`src/rtl/issue_grant_if.sv`:
```
// rtl/issue_grant_if.sv - issue grant handshake bundle between selection, grant stage and execute
// Ports (master = selection/execute side, slave = issue_grant):
//   flush, issue_ready_ (active low), head, exe_ready      : into the grant stage
//   issue_valid, issue_idx, issue_vec, inst_busy,
//   issue_clear, issue_cnt                                  : out of the grant stage
interface issue_grant_if #(
  parameter int IQ_DEPTH = 16
);
  localparam int IDX_W = $clog2(IQ_DEPTH);

  logic                flush;
  logic [IQ_DEPTH-1:0] issue_ready_;
  logic [IDX_W-1:0]    head;
  logic                exe_ready;
  logic                issue_valid;
  logic [IDX_W-1:0]    issue_idx;
  logic [IQ_DEPTH-1:0] issue_vec;
  logic [IQ_DEPTH-1:0] inst_busy;
  logic [IQ_DEPTH-1:0] issue_clear;
  logic [31:0]         issue_cnt;

  modport master (
    output flush, issue_ready_, head, exe_ready,
    input  issue_valid, issue_idx, issue_vec, inst_busy, issue_clear, issue_cnt
  );

  modport slave (
    input  flush, issue_ready_, head, exe_ready,
    output issue_valid, issue_idx, issue_vec, inst_busy, issue_clear, issue_cnt
  );
endinterface

```
`src/rtl/issue_grant.sv`:
```
// rtl/issue_grant.sv - oldest-ready pick into a one-entry issue latch with valid/ready release
// Ports:
//   clk    : clock
//   reset  : asynchronous active-high reset
//   bus    : issue_grant_if.slave (flush, ready vector, head, exe_ready in;
//            latch valid/index/one-hot, busy mask, clear pulse, issue count out)
module issue_grant #(
  parameter int IQ_DEPTH = 16
) (
  input  logic          clk,
  input  logic          reset,
  issue_grant_if.slave  bus
);
  localparam int IDX_W = $clog2(IQ_DEPTH);

  typedef enum logic {
    EMPTY = 1'b0,
    HOLD  = 1'b1
  } state_t;

  state_t              state_q, state_d;
  logic [IDX_W-1:0]    idx_q, idx_d;
  logic [IQ_DEPTH-1:0] vec_q, vec_d;
  logic [IQ_DEPTH-1:0] busy_q, busy_d;
  logic [IQ_DEPTH-1:0] clear_q, clear_d;
  logic [31:0]         cnt_q, cnt_d;

  logic [IQ_DEPTH-1:0] cand;
  logic [IDX_W-1:0]    scan_idx;
  logic [IDX_W-1:0]    pick_idx;
  logic                pick_found;
  logic                accept;
  logic                load;

  // Busy entries are masked here as well, so a selection that forgets to
  // mask its own feedback can never get the held entry granted twice.
  assign cand = ~bus.issue_ready_ & ~busy_q;

  // Circular age scan starting at head; the index wraps naturally because
  // IQ_DEPTH is a power of two.
  always_comb begin
    pick_found = 1'b0;
    pick_idx   = '0;
    scan_idx   = '0;
    for (int k = 0; k < IQ_DEPTH; k++) begin
      scan_idx = bus.head + IDX_W'(k);
      if (!pick_found && cand[scan_idx]) begin
        pick_found = 1'b1;
        pick_idx   = scan_idx;
      end
    end
  end

  assign accept = (state_q == HOLD) && bus.exe_ready;
  // Refilling on the accept cycle gives one issue per clock.
  assign load   = pick_found && ((state_q == EMPTY) || accept);

  always_comb begin
    state_d = state_q;
    idx_d   = idx_q;
    vec_d   = vec_q;
    busy_d  = busy_q;
    clear_d = '0;
    cnt_d   = cnt_q;
    if (bus.flush) begin
      // Flush discards the latch; a coincident accept produces no clear and
      // is not counted since the whole queue is being emptied.
      state_d = EMPTY;
      idx_d   = '0;
      vec_d   = '0;
      busy_d  = '0;
    end else begin
      if (accept) begin
        clear_d = vec_q;
        cnt_d   = cnt_q + 32'd1;
      end
      if (load) begin
        state_d = HOLD;
        idx_d   = pick_idx;
        vec_d   = {{(IQ_DEPTH-1){1'b0}}, 1'b1} << pick_idx;
        busy_d  = {{(IQ_DEPTH-1){1'b0}}, 1'b1} << pick_idx;
      end else if (accept) begin
        state_d = EMPTY;
        idx_d   = '0;
        vec_d   = '0;
        busy_d  = '0;
      end
    end
  end

  always_ff @(posedge clk or posedge reset) begin
    if (reset) begin
      state_q <= EMPTY;
      idx_q   <= '0;
      vec_q   <= '0;
      busy_q  <= '0;
      clear_q <= '0;
      cnt_q   <= '0;
    end else begin
      state_q <= state_d;
      idx_q   <= idx_d;
      vec_q   <= vec_d;
      busy_q  <= busy_d;
      clear_q <= clear_d;
      cnt_q   <= cnt_d;
    end
  end

  assign bus.issue_valid = (state_q == HOLD);
  assign bus.issue_idx   = idx_q;
  assign bus.issue_vec   = vec_q;
  // Same content as issue_vec, kept as its own flop so the feedback path to
  // selection does not share a fanout tree with the execute-side outputs.
  assign bus.inst_busy   = busy_q;
  assign bus.issue_clear = clear_q;
  assign bus.issue_cnt   = cnt_q;
endmodule
```
`src/flat_wrapper.sv`:
```
// flat-port wrapper written by rule: the top's interface ports become plain ports
module issue_grant_flat 
#(
  parameter int IQ_DEPTH = 16
)
  (clk, reset, bus_flush, bus_issue_ready_, bus_head, bus_exe_ready, bus_issue_valid, bus_issue_idx, bus_issue_vec, bus_inst_busy, bus_issue_clear, bus_issue_cnt);
  issue_grant_if #(.IQ_DEPTH(IQ_DEPTH)) bus_i ();
  input  logic clk;
  input  logic reset;
  input wire logic [$bits(bus_i.flush)-1:0] bus_flush;
  input wire logic [$bits(bus_i.issue_ready_)-1:0] bus_issue_ready_;
  input wire logic [$bits(bus_i.head)-1:0] bus_head;
  input wire logic [$bits(bus_i.exe_ready)-1:0] bus_exe_ready;
  output wire logic [$bits(bus_i.issue_valid)-1:0] bus_issue_valid;
  output wire logic [$bits(bus_i.issue_idx)-1:0] bus_issue_idx;
  output wire logic [$bits(bus_i.issue_vec)-1:0] bus_issue_vec;
  output wire logic [$bits(bus_i.inst_busy)-1:0] bus_inst_busy;
  output wire logic [$bits(bus_i.issue_clear)-1:0] bus_issue_clear;
  output wire logic [$bits(bus_i.issue_cnt)-1:0] bus_issue_cnt;
  assign bus_i.flush = bus_flush;
  assign bus_i.issue_ready_ = bus_issue_ready_;
  assign bus_i.head = bus_head;
  assign bus_i.exe_ready = bus_exe_ready;
  assign bus_issue_valid = bus_i.issue_valid;
  assign bus_issue_idx = bus_i.issue_idx;
  assign bus_issue_vec = bus_i.issue_vec;
  assign bus_inst_busy = bus_i.inst_busy;
  assign bus_issue_clear = bus_i.issue_clear;
  assign bus_issue_cnt = bus_i.issue_cnt;
  issue_grant #(.IQ_DEPTH(IQ_DEPTH)) u_core (.clk(clk), .reset(reset), .bus(bus_i));
endmodule
```
`config.mk`:
```
export PLATFORM = ihp-sg13g2
export DESIGN_NAME = issue_grant_flat
export DESIGN_NICKNAME = d
export VERILOG_FILES = /design/src/rtl/issue_grant_if.sv /design/src/rtl/issue_grant.sv /design/src/flat_wrapper.sv
export SDC_FILE = /design/constraint.sdc
export NUM_CORES = 1
export LEC_CHECK = 0
export ABC_AREA = 0
export BUFFER_PORTS_ARGS = -buffer_cell sg13g2_buf_2
export CAP_MARGIN = 20
export CORE_ASPECT_RATIO = 0.9
export CORE_UTILIZATION = 36
export CTS_CLUSTER_DIAMETER = 200
export DETAILED_ROUTE_END_ITERATION = 6
export MAX_ROUTING_LAYER = Metal4
export SYNTH_ARGS = -nofsm -noshare
export SYNTH_HDL_FRONTEND = slang
export SYNTH_SLANG_ARGS = --single-unit
```
`constraint.sdc`:
```
create_clock -name clk -period 2.7 [get_ports clk]
set_input_delay 0.135 -clock clk [delete_from_list [all_inputs] [get_ports clk]]
set_output_delay 0.135 -clock clk [all_outputs]
set_load 0.005 [all_outputs]
```
Yosys cells after proc, flatten, opt, wreduce, memory -nomap -nowiden

Index checks and enable logic that the tools add are counted.

Reduce and logical (&&, ||, !) cells: 35
Shift-type cells: 1
Bitwise gates (word level): 5
Add/sub/neg operators: 16
Multiplexer cells: 75
$lt $le $gt $ge: 16

Operators by type and width:

| kind                                                                 | count |
|---|---|
| 4-bit by 5-bit < comparator with 1-bit output, second input constant | 16 |
| 16-bit 2-to-1 mux                                                    | 5 |
| 4-bit 2-to-1 mux                                                     | 19 |
| 1-bit binary-select mux with 4-bit select                            | 16 |
| 1-bit 2-to-1 mux                                                     | 35 |
| 32-bit by 1-bit adder with 32-bit output, second input constant      | 1 |
| 4-bit adder, second input constant                                   | 8 |
| 16-bit NOT                                                           | 2 |
| 1-bit logical AND                                                    | 17 |
| 4-bit by 3-bit adder with 4-bit output, second input constant        | 4 |
| 16-bit AND                                                           | 1 |
| 1-bit by 4-bit << shifter with 16-bit output, first input constant   | 1 |
| 1-bit logical NOT                                                    | 15 |
| 4-bit by 2-bit adder with 4-bit output, second input constant        | 2 |
| 4-bit by 1-bit adder with 4-bit output, second input constant        | 1 |
| 3-bit nonzero test                                                   | 1 |
| 1-bit NOT                                                            | 2 |
| 2-bit AND reduction                                                  | 1 |
| 1-bit logical OR                                                     | 1 |

Input bits: 24
Output and inout bits: 85
Logic and storage cells: 153
Register bits: 69

Longest topological paths before layout

Gate-level depths: netlist of run 1.

Depth after elaboration: 53
Depth in mapped cells: 17
Gate-level depth less buffers: 11

Least setup slack after synthesis of run 1

Ideal clock, no wire load.

Path kind: reg-to-reg
From: register u_core.state_q, in the netlist u_core.bus.issue_valid
To: register u_core.cnt_q[31], in the netlist u_core.bus.issue_cnt[31]
Data required time: 2.578 ns
Cell stages (with the launch flop): 15
Data arrival time: 2.211 ns
Path buffers: 3
Library setup time: 0.122 ns
Path slack: 0.367 ns
Clock period less this slack: 2.333 ns
Cell sequence: dfrbpq_1 -> nand3b_1 -> nor4_2 -> and4_1 -> buf_8 -> and4_1 -> buf_8 -> and4_2 -> and3_2 -> nand2_2 -> nor4_2 -> and4_1 -> buf_4 -> nand4_1 -> xnor2_1

Word-level cells in the longest chain between the ends: 2

Ends and longest elaborated chain:

| what                          | line               | source |
|---|---|---|
| from (decl)                   | issue_grant.sv:21  | `state_t state_q, state_d;` |
| from (signal assigned)        | issue_grant.sv:100 | `state_q <= state_d;` |
| 1-bit logical AND             | issue_grant.sv:54  | `assign accept = (state_q == HOLD) && bus.exe_ready;` |
| 2-bit AND reduction (no line) | n/a                |  |
| to (signal assigned)          | issue_grant.sv:105 | `cnt_q <= cnt_d;` |
| to (decl)                     | issue_grant.sv:26  | `logic [31:0] cnt_q, cnt_d;` |

No other way between the ends.
A chain may end at the register's enable or synchronous reset.

==> results by group, run 1 <==
Clock tree
  • Clk root buf: buf_8
  • CTS tree: done
  • Skew-Pair Late Insertion Delay: about 0.29 ns
  • Clock slew at reported path FFs: approximately 0.030 ns
  • H-tree depth: 4
  • CTS Buf Count: 17
  • Clock Tree Buf Depth: 2
  • TritonCTS Sinks: 69

Worst setup path
  • Critical path launch point type: register
  • Data arrival, critical path: around 2.7 ns
  • Critical Path End Type: register
  • Peak fanout along the critical path: 8
  • Reg2Reg Depth: 11
  • Crit path required time: 2.85 ns
  • R2R Setup Slk: around 0.15 ns
  • Worst Setup SP: u_core.bus.issue_vec[4]
  • FF-to-FF End: u_core.bus.issue_vec[8]
  • Kind of critical path: reg2reg
  • Reg2reg start: u_core.bus.issue_vec[4]

Power and ir drop
  • Power Internal: roughly 0.0027 W
  • Leak pwr: 1065 nW
  • Clk pwr share: 0.357
  • Seq pwr share: 0.429
  • Gate power share: 0.213
  • Worst VDD drop: 0.009831 V
  • Power Density: roughly 290 nW/um^2
  • Sw Pwr: 0.0008352 W
  • Sw Ratio: 0.2377

Logic synthesis
  • Syn_area_per_cell: around 15 sq um
  • Top_reg_cell synth: dfrbpq_1
  • Count leader, synth: dfrbpq_1
  • Post-synth top cells: dfrbpq_1, nand2_1, nor2_1
  • Sequential fraction of the synthesis area: 0.3293
  • Syn nets: 696
  • Yosys cell types: 39
  • Top cell type by total area after synthesis: dfrbpq_1
  • Seq cells post-synth: between 60 and 70
  • Synth Instances: about 670
  • Yosys top cell area share: 0.3293
  • Ys Warns: 1
  • Mapped Area: between 10000 and 15000 sq um
  • Area contributors post-synth: dfrbpq_1, mux4_1, mux2_1

Place
  • I/O Buffers: ~110
  • DP HPWL: ~23000 um
  • Placed cell areas: approximately 11000 sq um
  • Placer Congestion: around 0.72
  • # placed instances: a little over 800

Cells and area
  • Antenna Cells: 0
  • FILL cells: 1740
  • Design area: between 10000 and 15000 sq um
  • Non-filler cells, final: ~860
  • Core Util, Final: 0.4359
  • Share of cells above drive strength 1: 0.1928
  • P&R area growth vs syn: 19.72%
  • # nets final: ~870

Timing
  • RSZ-0062 raised after global routing: false
  • Fin. max-slew vios: 0
  • Setup violators final: 0
  • Final hold vios: 0
  • Slew HR: 0.8324
  • Clk_skew: a little under 0.004 ns
  • Tmin final: between 2 and 3 ns
  • Achievable Freq: about 0.39 GHz
  • Least-Margin Pin Slew: between 0.4 and 0.5 ns
  • Period utilisation layout: 0.9461
  • Max-fanout violation count: 1
  • Setup_tns: 0 ns

Floorplan
  • IO Pins: approximately 110
  • # Taps: 0
  • Row count: 42
  • Core region area: roughly 28000 sq um
  • Die W: approximately 210 um
  • Initial Utilization: 0.3641
  • DIE AREA: roughly 42000 sq um
  • Die Height: just under 200 um

Worst hold path
  • Hold path depth: 3
  • Hold_sp: bus_exe_ready
  • HP Class: in2reg
  • WHS Endpoint: u_core.bus.issue_valid

Routing
  • Vias after detailed routing: just under 6000
  • Detail Route Antenna Nets: 0
  • DRC violations left: 0
  • Routed WL per cell: ~32 um
  • Drt initial violations: ~470
  • Post-DR vias/cell: between 6 and 7
  • Drt pass-1 iters: 4
  • DRT Wirelength: around 27000 um

Status
  • Failing checks: fanout limit
  • Status: finished, violations left

Global route
  • Vias in the first global route: approximately 6000
  • Largest net degree at the start of global routing: 17
  • Congestion Overflow GR: 0
  • GR Util All Layers: 0.1197
  • Wire length of the first global-routing pass: between 40000 and 50000 um
  • Initial antenna violation count: 0

Run
  • Max-cap viol count: 0
-- power by group through the flow --
stage / clock network, W / registers (W) / logic, W
6_report: 0.00126 / 0.00151 / 0.000749
2_1_floorplan: 0 / 0.00152 / 0.000484
3_5_place_dp: 0 / 0.00152 / 0.000720
3_3_place_gp: 0 / 0.00152 / 0.000721
5_1_grt: 0.00131 / 0.00152 / 0.000811
4_1_cts: 0.00127 / 0.00151 / 0.000723
-- layout by cell type (no fill, tap or decap), types with 9 or more instances in the layout --
| cell | Yosys | final |
|---|---|---|
| buf_2 | 13 | 119 |
| buf_1 | 27 | 92 |
| dfrbpq_1 | 69 | 68 |
| nand2_1 | 66 | 65 |
| o21ai_1 | 47 | 47 |
| nor2_1 | 48 | 44 |
| and2_1 | 35 | 35 |
| mux2_1 | 30 | 30 |
| a22oi_1 | 30 | 30 |
| a21oi_1 | 27 | 27 |
| xnor2_1 | 27 | 27 |
| nand3_1 | 24 | 24 |
| or2_1 | 25 | 24 |
| inv_1 | 11 | 22 |
| mux4_1 | 19 | 19 |
| a221oi_1 | 18 | 18 |
| a21o_1 | 17 | 17 |
| buf_16 | 1 | 16 |
| xor2_1 | 13 | 13 |
| nor3_1 | 12 | 12 |
| or4_1 | 12 | 12 |
| nand2b_1 | 12 | 11 |
| nor2b_1 | 10 | 10 |
| and4_1 | 9 | 9 |
-- critical path: stages (launching register included) --
cell,delay (ns)
dfrbpq_1,0.23
nor2_1,0.25
mux2_1,0.20
a22oi_1,0.07
a221oi_1,0.31
or4_1,0.23
nor2_2,0.12
a221oi_1,0.21
and4_1,0.20
a22oi_1,0.17
nand3b_1,0.27
o21ai_1,0.15
-- worst max-delay path by stage --
stage	endpoint	cells past startpoint
finish	u_core.bus.issue_vec[8]	11
global route	u_core.bus.issue_vec[15]	13
CTS	u_core.bus.issue_cnt[31]	13
detailed placement	u_core.bus.issue_vec[5]	14
global placement	u_core.bus.issue_vec[3]	14
floorplan	u_core.bus.issue_cnt[31]	14
-- per-layer routing --
| layer | up-vias | wire length [um] | global-route usage | share of wire |
|---|---|---|---|---|
| Metal1 | 2845 | - | - | - |
| Metal4 | 0 | 1327 | 0.001570 | 0.048 |
| Metal5 | - | 0 | - | 0 |
| Metal3 | 220 | 12560 | 0.1439 | 0.46 |
| Metal2 | 2817 | 13590 | 0.2072 | 0.49 |
-- kinds of logic (layout without fill, tap and decap cells) --
| family | Yosys count | after routing | synth area share |
|---|---|---|---|
| buf+inv | 74 | 258 | 0.07283 |
| mux | 49 | 49 | 0.1236 |
| compound gates | 139 | 139 | 0.1436 |
| xor+xnor | 40 | 40 | 0.05656 |
| simple gates | 301 | 301 | 0.2742 |
| flops | 69 | 69 | 0.3293 |
-- area by class of cell --
class / instances / area, sq um / area share
multi-input combinational: 529 / 6174 / 0.5024
sequential: 69 / 3382 / 0.2752
timing repair buffer: 216 / 1840 / 0.1497
clock buffer: 17 / 749.3 / 0.06097
inverter: 14 / 85.28 / 0.006938
clock inverter: 11 / 59.88 / 0.004872
-- registers in the layout (all words and copies together) (netlist names) --
signal	flops
u_core.bus.issue_valid	1
u_core.bus.issue_idx	4
u_core.bus.issue_clear	16
u_core.bus.issue_vec	16
u_core.bus.issue_cnt	32
-- through the flow --
stage | setup slack, ns | hold WS [ns] | power, W
3_3_place_gp | 0.1167 | 0.2697 | 0.002242
5_1_grt | 0.0008900 | 0.09779 | 0.003639
4_1_cts | 0.09825 | 0.08296 | 0.003501
6_report | 0.1455 | 0.09141 | 0.003514
2_1_floorplan | 0.3668 | 0.1877 | 0.002001
3_5_place_dp | 0.07930 | 0.2724 | 0.002240
-- what timing repair did --
| action | in CTS | in global routing |
|---|---|---|
| setup buffers | 0 | 9 |
| hold endpoints to repair | 1 | 0 |
| gates resized for setup | 0 | 9 |
| hold buffers | 1 | 0 |
| setup endpoints to repair | 0 | 21 |
No activity file was read; power rests on OpenSTA's default activity.
==> inputs of run 2 (changes only) <==
--- a/config.mk
+++ b/config.mk
@@ -13,6 +13,7 @@
 export CTS_CLUSTER_DIAMETER = 200
 export DETAILED_ROUTE_END_ITERATION = 6
 export MAX_ROUTING_LAYER = Metal4
+export REMOVE_ABC_BUFFERS = 1
 export SYNTH_ARGS = -nofsm -noshare
 export SYNTH_HDL_FRONTEND = slang
 export SYNTH_SLANG_ARGS = --single-unit
==> results by group, run 2 (synthesis results as in run 1) <==
Clock tree
  • CTS Buf Count: 17
  • Skew-Pair Late Insertion Delay: about 0.3 ns
  • H-tree depth: 4
  • Clock Tree Buf Depth: 2
  • CTS tree: done
  • TritonCTS Sinks: between 60 and 70
  • Clk root buf: buf_8
  • Clock slew at reported path FFs: 0.03 ns

Timing
  • Tmin final: about 2.6 ns
  • Fin. max-slew vios: 0
  • Slew HR: 0.8572
  • Max-fanout violation count: 1
  • Final hold vios: 0
  • Setup ws final: between 0.1 and 0.15 ns
  • Period utilisation layout: 0.9565
  • Achievable Freq: ~0.39 GHz
  • Clk_skew: ~0.0090 ns
  • Setup_tns: 0 ns
  • Least-Margin Pin Slew: about 0.36 ns
  • Worst hold margin: 0.08812 ns
  • Setup violators final: 0

Worst setup path
  • Crit path required time: approximately 2.9 ns
  • Crit path max-delay cell type: mux4_1
  • CP Cell Sequence: nor2_1, mux4_1, a22oi_1, and4_1, nand3_1, buf_1, nor4_1, nand4_1, a221oi_1, o21ai_1, nand3_1, buf_1, o21ai_1
  • Kind of critical path: reg2reg
  • CP bufs+invs: 2
  • Critical path launch point type: register
  • Critical Path End Type: register
  • Peak fanout along the critical path: 7
  • Critical Path Max Stage Delay: around 0.32 ns
  • Largest delay share family, worst path: simple AND/OR/NAND/NOR gates
  • Data arrival, critical path: 2.75 ns

Global route
  • Congestion Overflow GR: 0
  • Metal4 usage: 0
  • Routing usage on Metal2: 0.2037
  • Vias in the first global route: 5891
  • Initial antenna violation count: 0
  • Metal3 Track Usage GR: 0.1467
  • Largest net degree at the start of global routing: 17
  • Wire length of the first global-routing pass: approximately 41000 um
  • GR Util All Layers: 0.1192
  • Most crowded layer after global routing: Metal2

Cells and area
  • # nets final: about 900
  • Commonest non-fill, non-tap cell in the layout: buf_2
  • Design area: 12430 sq um
  • Non-filler cells, final: 871
  • Share of cells above drive strength 1: 0.1906
  • Antenna Cells: 0
  • P&R area growth vs syn: 21.09%
  • Max reg flops: 32
  • Commonest cells after routing, fill and taps aside: buf_2, buf_1, dfrbpq_1

Power and ir drop
  • Leak pwr: approximately 1100 nW
  • Power Density: ~280 nW/um^2
  • Worst VDD drop: around 0.0077 V

Floorplan
  • IO Pins: 109
  • # Taps: 0
  • Row count: 42
  • DIE AREA: slightly above 40000 sq um
  • Die W: between 200 and 250 um
  • Core region area: between 20000 and 30000 sq um
  • Die Height: between 150 and 200 um
  • Initial Utilization: 0.3641

Place
  • Placed cell areas: approximately 11000 sq um
  • I/O Buffers: approximately 110
  • DP HPWL: between 20000 and 25000 um
  • Placer Congestion: around 0.74
  • Pre-CTS setup slack: around 0.021 ns
  • # placed instances: around 830

Routing
  • Vias after detailed routing: just under 6000
  • Post-DR vias/cell: 6.773
  • DRT Wirelength: about 28000 um
  • Detail Route Antenna Nets: 0
  • Drt initial violations: 440
  • Drt pass-1 iters: 4
  • Routed WL per cell: 31.58 um
  • DRC violations left: 0

Run
  • Max-cap viol count: 0

Worst hold path
  • HP Class: in2reg

Status
  • Failing checks: fanout limit
  • Status: finished, violations left
## run 2: area by class of cell
cell class                      count  area (sq um)
Clock buffer                       17         749.3
Sequential cell                    69          3380
Inverter                           14         85.28
Timing Repair Buffer              231          1996
Fill cell                        1713         15770
Multi-Input combinational cell    529          6160
Clock inverter                     11         59.88
## run 2: layer usage
layer   routed length (um)  vias up  part of all wire
Metal5                   0        -                 0
Metal4                1321        0             0.048
Metal3               12980      248              0.47
Metal2               13200     2769              0.48
Metal1                   -     2882                 -
## run 2: worst min-delay path, cell delays in order
cell	delay, ns
buf_2	0.07
nand3b_1	0.07
xnor2_1	0.07
## run 2: per-stage QoR
| stage | total power (W) | util |
|---|---|---|
| floorplan | 0.001943 | - |
| global placement | 0.002251 | 0.4077 |
| detailed placement | 0.002251 | 0.4077 |
| CTS | 0.003517 | 0.4369 |
| global route | 0.003657 | 0.4409 |
| finish | 0.003528 | 0.4409 |
## run 2: power by group
part / internal [W] / switching (W)
clock: 0.000897 / 0.000358
sequential: 0.00147 / 0.0000433
combinational: 0.000326 / 0.000435
## run 2: timing repair
action                                  in CTS  in global routing
endpoints found under the setup margin       0                 18
resized for setup                            0                  4
hold buffers                                 1                  0
setup buffers                                0                  8
hold endpoints to repair                     1                  0
## run 2: path summary, 6_finish.rpt
| path | startpoint | end | slack (ns) | depth (start not counted) |
|---|---|---|---|---|
| max | u_core.bus.issue_vec[2] | u_core.bus.issue_vec[10] | 0.12 | 13 |
| min | bus_exe_ready | u_core.bus.issue_cnt[0] | 0.09 | 3 |
| max reg2reg | u_core.bus.issue_vec[2] | u_core.bus.issue_vec[10] | 0.12 | 13 |
| min reg2reg | u_core.bus.issue_cnt[31] | u_core.bus.issue_cnt[31] | 0.28 | 1 |
| max in group asynchronous | reset | u_core.bus.issue_vec[2] | 1.83 | 5 |
| min in group asynchronous | reset | u_core.bus.issue_cnt[26] | 0.15 | 2 |
==> inputs of run 3 (changes only) <==
==> constraint.sdc (replaced) <==
create_clock -name clk -period 3.25 [get_ports clk]
set_input_delay 0.1625 -clock clk [delete_from_list [all_inputs] [get_ports clk]]
set_output_delay 0.1625 -clock clk [all_outputs]
set_load 0.005 [all_outputs]
==> results by group, run 3 (synthesis results as in run 1) <==
Floorplan
  • Row count: 42
  • Die Height: between 150 and 200 um
  • Initial Utilization: 0.3641
  • Die W: 213 um
  • DIE AREA: a little over 40000 sq um
  • Core region area: ~28000 sq um
  • IO Pins: about 110
  • # Taps: 0

Routing
  • DRC violations left: 0
  • Vias after detailed routing: 5655
  • DRT Wirelength: around 26000 um
  • Post-DR vias/cell: roughly 7.1
  • Detail Route Antenna Nets: 0
  • Drt pass-1 iters: 4
  • Drt initial violations: around 540
  • Routed WL per cell: around 33 um

Worst hold path
  • Hold_sp: bus_flush
  • HP Class: in2reg
  • WHS Endpoint: u_core.bus.issue_valid
  • Hold path depth: 2

Timing
  • Tmin final: 2.892 ns
  • RSZ-0062 raised after global routing: false
  • Max-fanout violation count: 1
  • Final hold vios: 0
  • Slew HR: 0.8196
  • Period utilisation layout: 0.8898
  • Worst hold margin: 0.03975 ns
  • Setup_tns: 0 ns
  • Setup violators final: 0
  • Clk_skew: between 0.006 and 0.007 ns
  • Fin. max-slew vios: 0
  • Least-Margin Pin Slew: 0.4523 ns
  • Achievable Freq: between 0.3 and 0.4 GHz
  • Setup ws final: approximately 0.36 ns

Power and ir drop
  • Leak pwr: ~1100 nW
  • Worst VDD drop: 0.003924 V
  • Power Density: 244.6 nW/um^2

Cells and area
  • FILL cells: between 1500 and 2000
  • Commonest non-fill, non-tap cell in the layout: buf_2
  • Antenna Cells: 0
  • # nets final: approximately 810
  • Area taken by flip-flops and latches: 3380 sq um
  • Commonest cells after routing, fill and taps aside: buf_2, dfrbpq_1, nand2_1
  • Multi-input combinational cell area: between 6000 and 7000 sq um
  • Max reg flops: 32
  • Core Util, Final: 0.4176
  • Share of cells above drive strength 1: 0.1852
  • P&R area growth vs syn: 14.71%

Worst setup path
  • Reg2reg start: u_core.bus.issue_vec[15]
  • CP Cell Sequence: nor2_1, mux4_1, a22oi_1, and4_1, nand3_1, or2_1, buf_1, or4_1, nand3_1, nor4_1, nand3_1, o21ai_1
  • FF-to-FF End: u_core.bus.issue_vec[8]
  • CP bufs+invs: 1
  • Critical Path Max Stage Delay: about 0.42 ns
  • Crit path required time: 3.40 ns
  • Reg2Reg Depth: 12
  • Data arrival, critical path: ~3.0 ns
  • Most frequent CP cell: nand3_1
  • Critical Path End Type: register
  • Kind of critical path: reg2reg
  • R2R Setup Slk: 0.36 ns
  • Worst Setup SP: u_core.bus.issue_vec[15]
  • Crit path max-delay cell type: mux4_1
  • Peak fanout along the critical path: 8
  • Largest delay share family, worst path: simple AND/OR/NAND/NOR gates
  • Critical path launch point type: register

Clock tree
  • TritonCTS Sinks: 69
  • Skew-Pair Late Insertion Delay: 0.29 ns
  • CTS Buf Count: 17
  • Post_cts resized: 0
  • Clock slew at reported path FFs: 0.03 ns
  • Cts hold-fix bufs: 0
  • Clk root buf: buf_8
  • CTS tree: done
  • Post-CTS setup buffer count: 0
  • Clock Tree Buf Depth: 2
  • H-tree depth: 4

Status
  • Status: finished, violations left
  • Failing checks: fanout limit

Run
  • Max-cap viol count: 0

Global route
  • Congestion Overflow GR: 0
  • Largest net degree at the start of global routing: 17
  • Vias in the first global route: 5711
  • Initial antenna violation count: 0
  • Wire length of the first global-routing pass: about 40000 um
  • GR Util All Layers: 0.1161

Place
  • Placer Congestion: between 0.7 and 0.8
  • I/O Buffers: 108
  • DP HPWL: between 20000 and 25000 um
  • Pre-CTS setup slack: around 0.4 ns
[run 3: cell count changes in the layout (fill, tap and decap cells not counted)]
cell | before | now
nor4_2 | 5 | 4
nor4_1 | 8 | 9
dlygate4sd3_1 | 1 | 0
buf_8 | 4 | 1
nor2_2 | 7 | 4
buf_1 | 101 | 44
buf_2 | 120 | 115
nor2_1 | 45 | 48
buf_4 | 6 | 0
[run 3: worst max-delay path by stage]
stage | slack [ns] | to | cells past startpoint
after CTS | 0.40 | u_core.bus.issue_vec[2] | 12
after global routing | 0.1 | u_core.bus.issue_vec[8] | 12
after global placement | 0.38 | u_core.bus.issue_vec[12] | 14
after floorplan | 0.96 | u_core.bus.issue_idx[1] | 10
final | 0.36 | u_core.bus.issue_vec[8] | 12
after detailed placement | 0.39 | u_core.bus.issue_vec[8] | 14
[run 3: per-layer routing]
metal,track usage,vias to the layer above,routed length (um)
Metal2,0.1938,2684,12080
Metal3,0.1400,242,12510
Metal1,-,2729,-
Metal4,0.008166,0,1792
Metal5,-,-,0
[run 3: final cells by class]
cell class                      count  share of cell area
Multi-Input combinational cell    529              0.5213
Timing Repair Buffer              159              0.1157
Inverter                           14            0.007242
Clock buffer                       17             0.06364
Clock inverter                     11            0.005085
Sequential cell                    69              0.2871
[run 3: stage by stage]
step / total power [W] / cells / cell area [sq um]
3_3_place_gp: 0.001834 / 771 / 10970
5_1_grt: 0.002984 / 799 / 11780
3_5_place_dp: 0.001832 / 771 / 10970
4_1_cts: 0.002885 / 799 / 11780
6_report: 0.002880 / 799 / 11780
2_1_floorplan: 0.001614 / 612 / 9604
[run 3: where the power goes]
group          total, W  internal [W]  switching [W]
clock           0.00105      0.000745       0.000300
sequential      0.00126       0.00122      0.0000420
combinational  0.000573      0.000235       0.000337
